File: config.mk
export PLATFORM = asap7
export DESIGN_NAME = neighbor_mc_sync_fifo_flat
export DESIGN_NICKNAME = d
export VERILOG_FILES = /design/src/rtl/neighbor_mc_sync_fifo_pkg.sv /design/src/rtl/neighbor_mc_sync_fifo_if.sv /design/src/rtl/neighbor_mc_sync_fifo_arb.sv /design/src/rtl/neighbor_mc_sync_fifo.sv /design/src/flat_wrapper.sv
export SDC_FILE = /design/constraint.sdc
export NUM_CORES = 2
export LEC_CHECK = 0
export ABC_AREA = 1
export BUFFER_PORTS_ARGS = -buffer_cell BUFx2_ASAP7_75t_R
export CAP_MARGIN = 10
export CORE_UTILIZATION = 37
export CORNER = TC
export CTS_BUF_LIST = BUFx4_ASAP7_75t_R BUFx8_ASAP7_75t_R
export CTS_CLUSTER_DIAMETER = 20
export DETAILED_ROUTE_END_ITERATION = 8
export PLACE_DENSITY = 0.55
export SLEW_MARGIN = 20
export SYNTH_ARGS = -nofsm -noshare
export SYNTH_HDL_FRONTEND = slang
export SYNTH_HIERARCHICAL = 1
export SYNTH_MINIMUM_KEEP_SIZE = 0
export SYNTH_SLANG_ARGS = --single-unit
export TNS_END_PERCENT = 10
File: constraint.sdc
# times in ps, capacitances in fF
create_clock -name wclk -period 750 [get_ports wclk]
set_clock_uncertainty 20 [all_clocks]
set_input_delay 0 -clock wclk [delete_from_list [all_inputs] [get_ports wclk]]
set_output_delay 0 -clock wclk [all_outputs]
set_load 2 [all_outputs]
File: src/rtl/neighbor_mc_sync_fifo_pkg.sv
// Shared constants and helpers for the multi-channel neighbor FIFO.
// Optional overflow flag: define NBR_FIFO_OVF_ERR_EN to enable ovf_err.
package nbr_fifo_pkg;

    localparam int NBR_NUM_CH = 4;
    localparam int NBR_DATA_W = 64;
    localparam int NBR_DEPTH  = 8;

    // Payload width expected by the Neighbor_info2Neighbor_FIFO consumer
    localparam int NBR_INFO_W = 64;

    // Index width that never collapses to zero bits (a single channel still needs 1 bit)
    function automatic int nbr_w(input int n);
        return (n <= 2) ? 1 : $clog2(n);
    endfunction

endpackage

File: src/rtl/neighbor_mc_sync_fifo_if.sv
// Bus bundle for neighbor_mc_sync_fifo: per-channel write ports, shared
// read port, occupancy status. ovf_err exists only with NBR_FIFO_OVF_ERR_EN.
interface neighbor_mc_sync_fifo_if
    import nbr_fifo_pkg::*;
#(
    parameter int NUM_CH = NBR_NUM_CH,
    parameter int DATA_W = NBR_DATA_W,
    parameter int DEPTH  = NBR_DEPTH
);
    localparam int CW  = $clog2(DEPTH) + 1;
    localparam int CHW = nbr_w(NUM_CH);

    logic                           flush;
    logic [NUM_CH-1:0]              wr_valid;
    logic [NUM_CH-1:0][DATA_W-1:0]  wr_data;
    logic [NUM_CH-1:0]              wr_ready;
    logic                           rd_valid;
    logic                           rd_ready;
    logic [DATA_W-1:0]              rd_data;
    logic [CHW-1:0]                 rd_ch;
    logic [NUM_CH-1:0][CW-1:0]      count;
    logic [NUM_CH-1:0]              empty;
    logic [NUM_CH-1:0]              almost_full;
`ifdef NBR_FIFO_OVF_ERR_EN
    logic [NUM_CH-1:0]              ovf_err;

    modport slave (
        input  flush, wr_valid, wr_data, rd_ready,
        output wr_ready, rd_valid, rd_data, rd_ch, count, empty, almost_full, ovf_err
    );
    modport master (
        output flush, wr_valid, wr_data, rd_ready,
        input  wr_ready, rd_valid, rd_data, rd_ch, count, empty, almost_full, ovf_err
    );
`else
    modport slave (
        input  flush, wr_valid, wr_data, rd_ready,
        output wr_ready, rd_valid, rd_data, rd_ch, count, empty, almost_full
    );
    modport master (
        output flush, wr_valid, wr_data, rd_ready,
        input  wr_ready, rd_valid, rd_data, rd_ch, count, empty, almost_full
    );
`endif

endinterface

File: src/rtl/neighbor_mc_sync_fifo_arb.sv
// Combinational rotate-priority arbiter: first requester after 'last', wrapping.
module nbr_rr_arbiter
    import nbr_fifo_pkg::*;
#(
    parameter int NUM_CH = NBR_NUM_CH,
    localparam int CHW   = nbr_w(NUM_CH)
) (
    input  logic [NUM_CH-1:0] req,
    input  logic [CHW-1:0]    last,
    output logic              gnt_valid,
    output logic [CHW-1:0]    gnt_idx
);

    int idx;

    // Walk from the farthest candidate to the nearest so the nearest requester wins
    always_comb begin
        gnt_valid = 1'b0;
        gnt_idx   = '0;
        idx       = 0;
        for (int i = NUM_CH; i >= 1; i--) begin
            idx = (int'(last) + i) % NUM_CH;
            if (req[idx[CHW-1:0]]) begin
                gnt_valid = 1'b1;
                gnt_idx   = idx[CHW-1:0];
            end
        end
    end

endmodule

File: src/rtl/neighbor_mc_sync_fifo.sv
// NUM_CH independent circular FIFOs drained through one registered,
// round-robin arbitrated read port. Build option NBR_FIFO_OVF_ERR_EN adds
// sticky per-channel overflow flags.
module neighbor_mc_sync_fifo
    import nbr_fifo_pkg::*;
#(
    parameter int NUM_CH    = NBR_NUM_CH,
    parameter int DATA_W    = NBR_DATA_W,
    parameter int DEPTH     = NBR_DEPTH,
    parameter int AF_THRESH = DEPTH - 2
) (
    input  logic                      wclk,
    input  logic                      rst_n,
    neighbor_mc_sync_fifo_if.slave    fifo_if
);

    localparam int AW  = $clog2(DEPTH);
    localparam int CW  = AW + 1;
    localparam int CHW = nbr_w(NUM_CH);
    localparam logic [CHW-1:0] RR_INIT = CHW'(NUM_CH - 1);

    logic [DATA_W-1:0]          mem_q [NUM_CH][DEPTH];
    logic [NUM_CH-1:0][CW-1:0]  wr_ptr, rd_ptr, cnt;
    logic [NUM_CH-1:0]          full, empty, wr_en, pop;

    logic                       rd_valid_q;
    logic [DATA_W-1:0]          rd_data_q;
    logic [CHW-1:0]             rd_ch_q, rr_last_q;
    logic                       load, gnt_valid;
    logic [CHW-1:0]             gnt_idx;

    // Output slot can take a new word when empty or being consumed this cycle
    assign load = ~rd_valid_q | fifo_if.rd_ready;

    nbr_rr_arbiter #(.NUM_CH(NUM_CH)) u_arb (
        .req       (~empty),
        .last      (rr_last_q),
        .gnt_valid (gnt_valid),
        .gnt_idx   (gnt_idx)
    );

    for (genvar c = 0; c < NUM_CH; c++) begin : g_ch
        logic [CW-1:0] wr_ptr_q, wr_ptr_d, rd_ptr_q, rd_ptr_d;

        // Full/empty come from registered pointers only, so a same-cycle pop
        // never frees room for a write and a fresh write is never popped at once
        assign full[c]  = (wr_ptr_q[AW-1:0] == rd_ptr_q[AW-1:0]) && (wr_ptr_q[AW] != rd_ptr_q[AW]);
        assign empty[c] = (wr_ptr_q == rd_ptr_q);
        assign wr_en[c] = fifo_if.wr_valid[c] & ~full[c] & ~fifo_if.flush;
        assign pop[c]   = load & gnt_valid & (gnt_idx == CHW'(c)) & ~fifo_if.flush;
        assign cnt[c]   = wr_ptr_q - rd_ptr_q;

        assign wr_ptr_d = fifo_if.flush ? '0 : wr_ptr_q + CW'(wr_en[c]);
        assign rd_ptr_d = fifo_if.flush ? '0 : rd_ptr_q + CW'(pop[c]);

        assign wr_ptr[c] = wr_ptr_q;
        assign rd_ptr[c] = rd_ptr_q;

        // Per-channel pointer registers (wrap bit in the MSB)
        always_ff @(posedge wclk or negedge rst_n) begin
            if (!rst_n) begin
                wr_ptr_q <= '0;
                rd_ptr_q <= '0;
            end else begin
                wr_ptr_q <= wr_ptr_d;
                rd_ptr_q <= rd_ptr_d;
            end
        end
    end

    // Payload storage; contents are meaningless while pointers say empty
    always_ff @(posedge wclk) begin
        for (int c = 0; c < NUM_CH; c++) begin
            if (wr_en[c]) mem_q[c][wr_ptr[c][AW-1:0]] <= fifo_if.wr_data[c];
        end
    end

    // Registered read port with round-robin pointer; flush keeps the last payload
    always_ff @(posedge wclk or negedge rst_n) begin
        if (!rst_n) begin
            rd_valid_q <= 1'b0;
            rd_data_q  <= '0;
            rd_ch_q    <= '0;
            rr_last_q  <= RR_INIT;
        end else if (fifo_if.flush) begin
            rd_valid_q <= 1'b0;
            rr_last_q  <= RR_INIT;
        end else if (load) begin
            if (gnt_valid) begin
                rd_valid_q <= 1'b1;
                rd_data_q  <= mem_q[gnt_idx][rd_ptr[gnt_idx][AW-1:0]];
                rd_ch_q    <= gnt_idx;
                rr_last_q  <= gnt_idx;
            end else begin
                rd_valid_q <= 1'b0;
            end
        end
    end

`ifdef NBR_FIFO_OVF_ERR_EN
    logic [NUM_CH-1:0] ovf_err_q;

    // Sticky record of any write attempt into a full channel
    always_ff @(posedge wclk or negedge rst_n) begin
        if (!rst_n)             ovf_err_q <= '0;
        else if (fifo_if.flush) ovf_err_q <= '0;
        else                    ovf_err_q <= ovf_err_q | (fifo_if.wr_valid & full);
    end

    assign fifo_if.ovf_err = ovf_err_q;
`endif

    assign fifo_if.wr_ready = ~full;
    assign fifo_if.rd_valid = rd_valid_q;
    assign fifo_if.rd_data  = rd_data_q;
    assign fifo_if.rd_ch    = rd_ch_q;
    assign fifo_if.count    = cnt;
    assign fifo_if.empty    = empty;

    for (genvar c = 0; c < NUM_CH; c++) begin : g_af
        assign fifo_if.almost_full[c] = (cnt[c] >= CW'(AF_THRESH));
    end

endmodule

File: src/flat_wrapper.sv
// flat-port wrapper written by rule: the top's interface ports become plain ports
module neighbor_mc_sync_fifo_flat import nbr_fifo_pkg::*;
#(
    parameter int NUM_CH    = NBR_NUM_CH,
    parameter int DATA_W    = NBR_DATA_W,
    parameter int DEPTH     = NBR_DEPTH,
    parameter int AF_THRESH = DEPTH - 2
)
  (wclk, rst_n, fifo_if_flush, fifo_if_wr_valid, fifo_if_wr_data, fifo_if_rd_ready, fifo_if_wr_ready, fifo_if_rd_valid, fifo_if_rd_data, fifo_if_rd_ch, fifo_if_count, fifo_if_empty, fifo_if_almost_full);
  neighbor_mc_sync_fifo_if #(.NUM_CH(NUM_CH), .DATA_W(DATA_W), .DEPTH(DEPTH)) fifo_if_i ();
  input  logic wclk;
  input  logic rst_n;
  input wire logic [$bits(fifo_if_i.flush)-1:0] fifo_if_flush;
  input wire logic [$bits(fifo_if_i.wr_valid)-1:0] fifo_if_wr_valid;
  input wire logic [$bits(fifo_if_i.wr_data)-1:0] fifo_if_wr_data;
  input wire logic [$bits(fifo_if_i.rd_ready)-1:0] fifo_if_rd_ready;
  output wire logic [$bits(fifo_if_i.wr_ready)-1:0] fifo_if_wr_ready;
  output wire logic [$bits(fifo_if_i.rd_valid)-1:0] fifo_if_rd_valid;
  output wire logic [$bits(fifo_if_i.rd_data)-1:0] fifo_if_rd_data;
  output wire logic [$bits(fifo_if_i.rd_ch)-1:0] fifo_if_rd_ch;
  output wire logic [$bits(fifo_if_i.count)-1:0] fifo_if_count;
  output wire logic [$bits(fifo_if_i.empty)-1:0] fifo_if_empty;
  output wire logic [$bits(fifo_if_i.almost_full)-1:0] fifo_if_almost_full;
  assign fifo_if_i.flush = fifo_if_flush;
  assign fifo_if_i.wr_valid = fifo_if_wr_valid;
  assign fifo_if_i.wr_data = fifo_if_wr_data;
  assign fifo_if_i.rd_ready = fifo_if_rd_ready;
  assign fifo_if_wr_ready = fifo_if_i.wr_ready;
  assign fifo_if_rd_valid = fifo_if_i.rd_valid;
  assign fifo_if_rd_data = fifo_if_i.rd_data;
  assign fifo_if_rd_ch = fifo_if_i.rd_ch;
  assign fifo_if_count = fifo_if_i.count;
  assign fifo_if_empty = fifo_if_i.empty;
  assign fifo_if_almost_full = fifo_if_i.almost_full;
  neighbor_mc_sync_fifo #(.NUM_CH(NUM_CH), .DATA_W(DATA_W), .DEPTH(DEPTH), .AF_THRESH(AF_THRESH)) u_core (.wclk(wclk), .rst_n(rst_n), .fifo_if(fifo_if_i));
endmodule
== After elaboration in Yosys (flattened, before gate mapping) ==
Memories as Yosys holds them, arrays and structs flattened.
Index checks and enable logic that the tools add are counted.
Cells by class
  add/subtract/negate cells: 16
  order comparisons: 18
  equality and inequality tests: 15
  multiplexer cells: 51
  bitwise operators: 31
  reductions and logical operators: 13
Operator list (count)
  512-bit two-way mux: 4
  64-bit demux with 3-bit select: 4
  64-bit two-way mux: 6
  64-bit binary-select mux with 3-bit select: 1
  4-bit by 1-bit adder with 4-bit output: 8
  4-bit two-way mux: 8
  4-bit >= comparator (second input constant): 5
  3-bit NOT with 4-bit output: 5
  1-bit AND: 17
  4-bit equality test: 4
  4-bit by 3-bit >= comparator with 1-bit output (second input constant): 4
  4-bit by 1-bit less-than comparator with 1-bit output (second input constant): 4
  4-bit subtractor: 4
  2-bit by 3-bit less-than comparator with 1-bit output (second input constant): 5
  1-bit two-way mux: 15
  2-bit two-way mux: 7
  3-bit equality test: 4
  1-bit binary-select mux with 2-bit select: 4
  4-bit binary-select mux with 2-bit select: 1
  1-bit logical AND: 8
  4-bit NOT: 2
  1-bit NOT: 6
  2-bit by 1-bit adder with 2-bit output (second input constant): 2
  2-bit adder (second input constant): 2
  9 further kinds: 14
Storage, ports and cells
  register bits: 101
  bits in writable memories: 2048
  bits of input ports: 264
  output and inout bits: 95
  word-level logic and storage cells: 157
  memories kept: 1
Memories
  u_core.mem_q: words 4, bits a word 512, read ports 1, clocked after memory_dff 0, write ports 4, RTL line neighbor_mc_sync_fifo.sv:22  | logic [DATA_W-1:0] mem_q [NUM_CH][DEPTH];

== Logic depth before layout (Yosys ltp) ==
  depth after elaboration: 14
  depth in mapped cells: 23
  depth with buffers taken out: 18

== By module ==
The synthesis kept the hierarchy.
By module, submodules not included
  neighbor_mc_sync_fifo: instances 1, cells each 13820, area an instance 1718.690 um^2, sequential area each 635.484 um^2
  nbr_rr_arbiter: instances 1, cells each 39, area an instance 3.966 um^2, sequential area each 0.000 um^2

== Worst setup path before layout ==
OpenSTA, ideal clock, no wires.
  kind: register -> register
  start: register u_core.g_ch[0].rd_ptr_q[1]
  end: register u_core.rd_data_q[52], in the netlist u_core/fifo_if.rd_data[52]
  library setup time: 23.6 ps
  arrival: 518.4 ps
  required time: 706.4 ps
  setup slack: 188.0 ps
  stages on the path, launching flop included: 22
  path buffers: 4
  clock period less this slack: 562.0 ps
  cells stage by stage: DFFASRHQNx1 XNOR2x2 NAND3x1 NOR2x1 INVx1 AND2x2 NOR2x1 OAI21x1 INVx1 AOI21x1 NOR2x1 BUFx4f BUFx3 BUFx2 BUFx2 OAI21x1 NOR2x1 AOI21x1 NOR2x1 OAI21x1 OAI21x1 OAI21x1
On the way
  cells in the longest elaborated chain, start to end: 14
  elaborated cells between the ends (all ways): 26
  those cells by class: eq/ne (1); mux (21); bitwise (2); reduce/logical (1); memory (1)
Ends and longest elaborated chain
  start: declaration: RTL line neighbor_mc_sync_fifo.sv:43  | logic [CW-1:0] wr_ptr_q, wr_ptr_d, rd_ptr_q, rd_ptr_d;
  start signal: assignment: RTL line neighbor_mc_sync_fifo.sv:66  | rd_ptr_q <= rd_ptr_d;
  4-bit equality test *: RTL line neighbor_mc_sync_fifo.sv:48  | assign empty[c] = (wr_ptr_q == rd_ptr_q);
  net fifo_if_empty[0]: RTL line flat_wrapper.sv:22  | output wire logic [$bits(fifo_if_i.empty)-1:0] fifo_if_empty;
  4-bit NOT *: RTL line neighbor_mc_sync_fifo.sv:36  | .req (~empty),
  1-bit binary-select mux with 2-bit select: RTL line neighbor_mc_sync_fifo_arb.sv:23  | if (req[idx[CHW-1:0]]) begin
  1-bit two-way mux (implied by the code): RTL line neighbor_mc_sync_fifo_arb.sv:23
  2-bit two-way mux (3 in series): RTL line neighbor_mc_sync_fifo_arb.sv:23
  2-bit two-way mux *: RTL line neighbor_mc_sync_fifo_arb.sv:23
  net u_core.gnt_idx[0]: RTL line neighbor_mc_sync_fifo.sv:30  | logic [CHW-1:0] gnt_idx;
  4-bit binary-select mux with 2-bit select: RTL line neighbor_mc_sync_fifo.sv:91  | rd_data_q <= mem_q[gnt_idx][rd_ptr[gnt_idx][AW-1:0]];
  3-bit two-way mux (implied by the code): RTL line neighbor_mc_sync_fifo.sv:91
  3-bit NOT with 4-bit output (implied by the code): RTL line neighbor_mc_sync_fifo.sv:91
  64-bit binary-select mux with 3-bit select *: RTL line neighbor_mc_sync_fifo.sv:91
  64-bit two-way mux (implied by the code) * (2 in series): RTL line neighbor_mc_sync_fifo.sv:91
  end signal: assignment: RTL line neighbor_mc_sync_fifo.sv:91
  end: declaration: RTL line neighbor_mc_sync_fifo.sv:27  | logic [DATA_W-1:0] rd_data_q;
The timed path passes the listed nets; every way through them passes the cells marked *. The select of a mux whose other input is x is not followed.
A chain may end at the register's enable or synchronous reset.

== Final worst setup path ==
  start: register u_core.g_ch[1].wr_ptr_q[1]
  end: register u_core.rd_data_q[54], in the netlist u_core/fifo_if.rd_data[54]
On the way
  cells in the longest elaborated chain, start to end: 14
  elaborated cells between the ends (all ways): 26
  those cells by class: eq/ne (1); mux (21); bitwise (2); reduce/logical (1); memory (1)
Ends and longest elaborated chain
  start: declaration: RTL line neighbor_mc_sync_fifo.sv:43
  start signal: assignment: RTL line neighbor_mc_sync_fifo.sv:65  | wr_ptr_q <= wr_ptr_d;
  4-bit equality test *: RTL line neighbor_mc_sync_fifo.sv:48
  4-bit NOT *: RTL line neighbor_mc_sync_fifo.sv:36
  1-bit binary-select mux with 2-bit select: RTL line neighbor_mc_sync_fifo_arb.sv:23
  1-bit two-way mux (implied by the code): RTL line neighbor_mc_sync_fifo_arb.sv:23
  2-bit two-way mux (3 in series): RTL line neighbor_mc_sync_fifo_arb.sv:23
  2-bit two-way mux *: RTL line neighbor_mc_sync_fifo_arb.sv:23
  net u_core.gnt_idx[0]: RTL line neighbor_mc_sync_fifo.sv:30
  4-bit binary-select mux with 2-bit select: RTL line neighbor_mc_sync_fifo.sv:91
  3-bit two-way mux (implied by the code): RTL line neighbor_mc_sync_fifo.sv:91
  3-bit NOT with 4-bit output (implied by the code): RTL line neighbor_mc_sync_fifo.sv:91
  64-bit binary-select mux with 3-bit select *: RTL line neighbor_mc_sync_fifo.sv:91
  64-bit two-way mux (implied by the code) * (2 in series): RTL line neighbor_mc_sync_fifo.sv:91
Marks and branches as above.

==> impl_metrics.env <==
export IMPL_wl_per_cell_um=3.87
export IMPL_holdCritPathClass="in -> async"
export IMPL_start_util=0.371
export IMPL_status="complete, but fails checks"
export IMPL_synth_top_area_cell="DFFHQNx1"
export IMPL_drt_total_wl_mm=65.3
export IMPL_syn_inst=13900
export IMPL_grt_overflow_total=0
export IMPL_ys_warnings_count=34
export IMPL_n_antenna_cell=0
export IMPL_use_m4=0.0348
export IMPL_via_count=146000
export IMPL_drc_errors=0
export IMPL_rsz0062_at_grt="no"
export IMPL_r2r_end="u_core/fifo_if.rd_data[54]$_DFFE_PN0P_"
export IMPL_synth_top_flop_cell="DFFHQNx1"
export IMPL_cellPowerDensity_nw_per_um2=10600
export IMPL_fillers=24000
export IMPL_ys_seq_area_frac=0.369
export IMPL_timing_max_cap_violations=0
export IMPL_syn_cell_area_um2=1720
export IMPL_cts_resized=0
export IMPL_busiest_layer="M2"
export IMPL_ys_top_cells_by_area="DFFHQNx1 35%, OA21x2 12%, NOR2x1 11%, AND3x1 9.2%, OAI21x1 7.1%"
export IMPL_drtPass1Iterations=7
export IMPL_leakagePower_nw=1820
export IMPL_avgSynthCellArea_um2=0.124
export IMPL_synth_cell_types=38
export IMPL_cp_arrival_ps=829
export IMPL_relSlewSlack=-1.05
export IMPL_grt_pass1_vias=122000
export IMPL_syn2layout_area_growth_pct=13.9
export IMPL_grt_use_m3=0.310
export IMPL_yosys_area_top_type_share=0.347
export IMPL_nets=16200
export IMPL_setup_viol=0
export IMPL_grt_use_m2=0.370
export IMPL_clock_latency_ps=136
export IMPL_violations="slew limit"
export IMPL_fin_crit_sh=0.977
export IMPL_grtUsageTotal=0.152
export IMPL_wl_m3_mm=31.3
export IMPL_ant_nets=0
export IMPL_r2r_setup_slack_ps=17
export IMPL_clock_sinks=2149
export IMPL_wl_m4_mm=7.31
export IMPL_tightest_slew_ps=655
export IMPL_grt_max_degree=123
export IMPL_core_area_um2=4640
export IMPL_clock_path_buffers=4
export IMPL_die_area_um2=4930
export IMPL_post_route_min_period_ps=733
export IMPL_ir_drop_v=0.00874
export IMPL_ioPinCount=359
export IMPL_yosys_register_bits=2149
export IMPL_cp_data_required_time_ps=845
export IMPL_cp_max_fo=55
export IMPL_hold_viol_final=0
export IMPL_cts_setup_buffers=0
export IMPL_path_class="reg -> reg"
export IMPL_grt_pass1_wl_mm=88.6
export IMPL_rows=252
export IMPL_reg2reg_from="u_core/g_ch[1].wr_ptr_q[1]$_DFF_PN0_"
export IMPL_clkTransAtPathRegs_ps=16
export IMPL_htreeDepth=5
export IMPL_portBuffers=358
export IMPL_avgViaCountPerCell=8.66
export IMPL_tritoncts_num_buffers=281
export IMPL_endpoint_kind="flip-flop"
export IMPL_cp_start_kind="flip-flop"
export IMPL_slew_violations=105
export IMPL_postLayoutCoreUtil=0.423
export IMPL_die_w_um=70.2
export IMPL_finalSetupTns_ps=0
export IMPL_drive_gt1_frac=0.389
export IMPL_place_hpwl_mm=32.5
export IMPL_async_reset_ff_frac=0.0470
export IMPL_drt_iter0_markers=2278
export IMPL_wl_m2_mm=25.2
export IMPL_die_h_um=70.2
export IMPL_cts_tree="done"
export IMPL_r2r_cells=19
export IMPL_globalplace_congestion=0.569
export IMPL_max_freq_mhz=1360
export IMPL_cts_root_buf="BUFx8"
[through the flow]
step / setup WS, ps / cell area, um2 / hold slack (ps) / cells / power [mW]
2_1_floorplan: 188 / 1730 / -46.7 / 14000 / 15.4
3_5_place_dp: 54.4 / 1700 / -0.504 / 14000 / 17.1
3_3_place_gp: 61.4 / 1700 / 1.49 / 14000 / 17.2
6_report: 16.9 / 1960 / 25.0 / 16900 / 20.8
4_1_cts: 53.9 / 1950 / 0.0146 / 16800 / 20.4
5_1_grt: 10.9 / 1960 / 13.0 / 16900 / 21.4
[cell type report]
class	count	area [um2]	area share
tie	101	4.42	0.00225
sequential	2149	635	0.324
timing repair buffer	2997	244	0.124
tap	758	22.1	0.0113
inverter	468	21.7	0.0111
clock buffer	442	70.9	0.0361
clock inverter	36	2.45	0.00125
multi-input combinational	9915	961	0.490
[timing repair]
| item | in CTS | in global routing |
|---|---|---|
| hold buffers | 2353 | 0 |
| setup endpoints to repair | 0 | 0 |
| endpoints found under the hold margin | 2249 | 0 |
[synthesized netlist by cell type (64+ instances only)]
cell type / count
DFFASRHQNx1: 101
AND2x2: 539
BUFx2: 998
NOR2x1: 2220
OAI21x1: 1048
INVx1: 460
OAI22x1: 195
NOR2x2: 86
NAND2x1: 617
OA21x2: 2053
AO21x1: 782
OR2x2: 64
BUFx3: 229
AND3x1: 1806
AOI21x1: 456
DFFHQNx1: 2048
[metal layers]
layer | up-vias | share of wire
M1 | 50500 | -
M7 | - | 0.00035
M2 | 84100 | 0.39
M3 | 10400 | 0.48
M5 | 10 | 0.021
M4 | 1005 | 0.11
M6 | 6 | 0.000046
[critical path, cell delays in order, from the launching register on]
cell and delay (ps):
DFFASRHQNx1 88, XNOR2x2 47, NAND3x1 25, NOR2x1 19, INVx1 16, AND2x2 25, NOR2x1 19, OAI21x1 20
INVx1 14, AOI21x1 18, NOR2x2 47, BUFx10 48, BUFx24 66, NAND2x1 36, NAND2x1 20, NAND2x1 19
OAI21x1 12, OAI21x1 19, OAI21x1 16, OAI21x1 17
[worst max path at each step]
stage	start	end	slack [ps]	cells past startpoint
global placement	u_core/g_ch[3].wr_ptr_q[0]$_DFF_PN0_	u_core/fifo_if.rd_data[8]$_DFFE_PN0P_	61	19
floorplan	u_core/g_ch[0].rd_ptr_q[1]$_DFF_PN0_	u_core/fifo_if.rd_data[52]$_DFFE_PN0P_	188	21
detailed placement	u_core/g_ch[3].wr_ptr_q[0]$_DFF_PN0_	u_core/fifo_if.rd_data[8]$_DFFE_PN0P_	54	19
global route	u_core/g_ch[3].wr_ptr_q[0]$_DFF_PN0_	u_core/fifo_if.rd_data[9]$_DFFE_PN0P_	11	19
CTS	u_core/g_ch[3].wr_ptr_q[0]$_DFF_PN0_	u_core/fifo_if.rd_data[8]$_DFFE_PN0P_	54	19
finish	u_core/g_ch[1].wr_ptr_q[1]$_DFF_PN0_	u_core/fifo_if.rd_data[54]$_DFFE_PN0P_	17	19
[cell usage in the layout, fill, tap and decap left out, drive strengths merged]
master and count:
AND2 539, AND3 1806, AND4 1, AO21 782, AOI21 456, AOI211 1, BUF 3439, DFFASRHQN 101
DFFHQN 2048, FA 8, INV 504, NAND2 623, NAND3 6, NOR2 2306, NOR3 2, OA21 2053
OAI21 1048, OAI22 195, OR2 64, OR3 1, OR4 2, TIEHI 101, XNOR2 20, XOR2 2
[report_power, final]
part	switching, mW	internal (mW)	total [mW]	leakage, nW
Combinational	8.46	4.89	13.4	1260
Sequential	0.239	4.05	4.29	462
Clock	1.33	1.81	3.14	97.5
[kinds of logic after synthesis]
family / synth area share
xor+xnor: 0.00209
flops: 0.369
buf+inv: 0.0731
simple gates: 0.275
compound gates: 0.280
other cells: 0.0000254
fa+ha+maj: 0.000948
[flip-flops by register name (all words and copies together) (netlist names)]
register                 flops
u_core/g_ch.rd_ptr_q        16
u_core/fifo_if.rd_data      64
u_core/g_ch.wr_ptr_q        16
u_core/mem_q              2048
u_core/rr_last_q             2
u_core/fifo_if.rd_valid      1
u_core/fifo_if.rd_ch         2
Power figures use the tool's default switching activity.
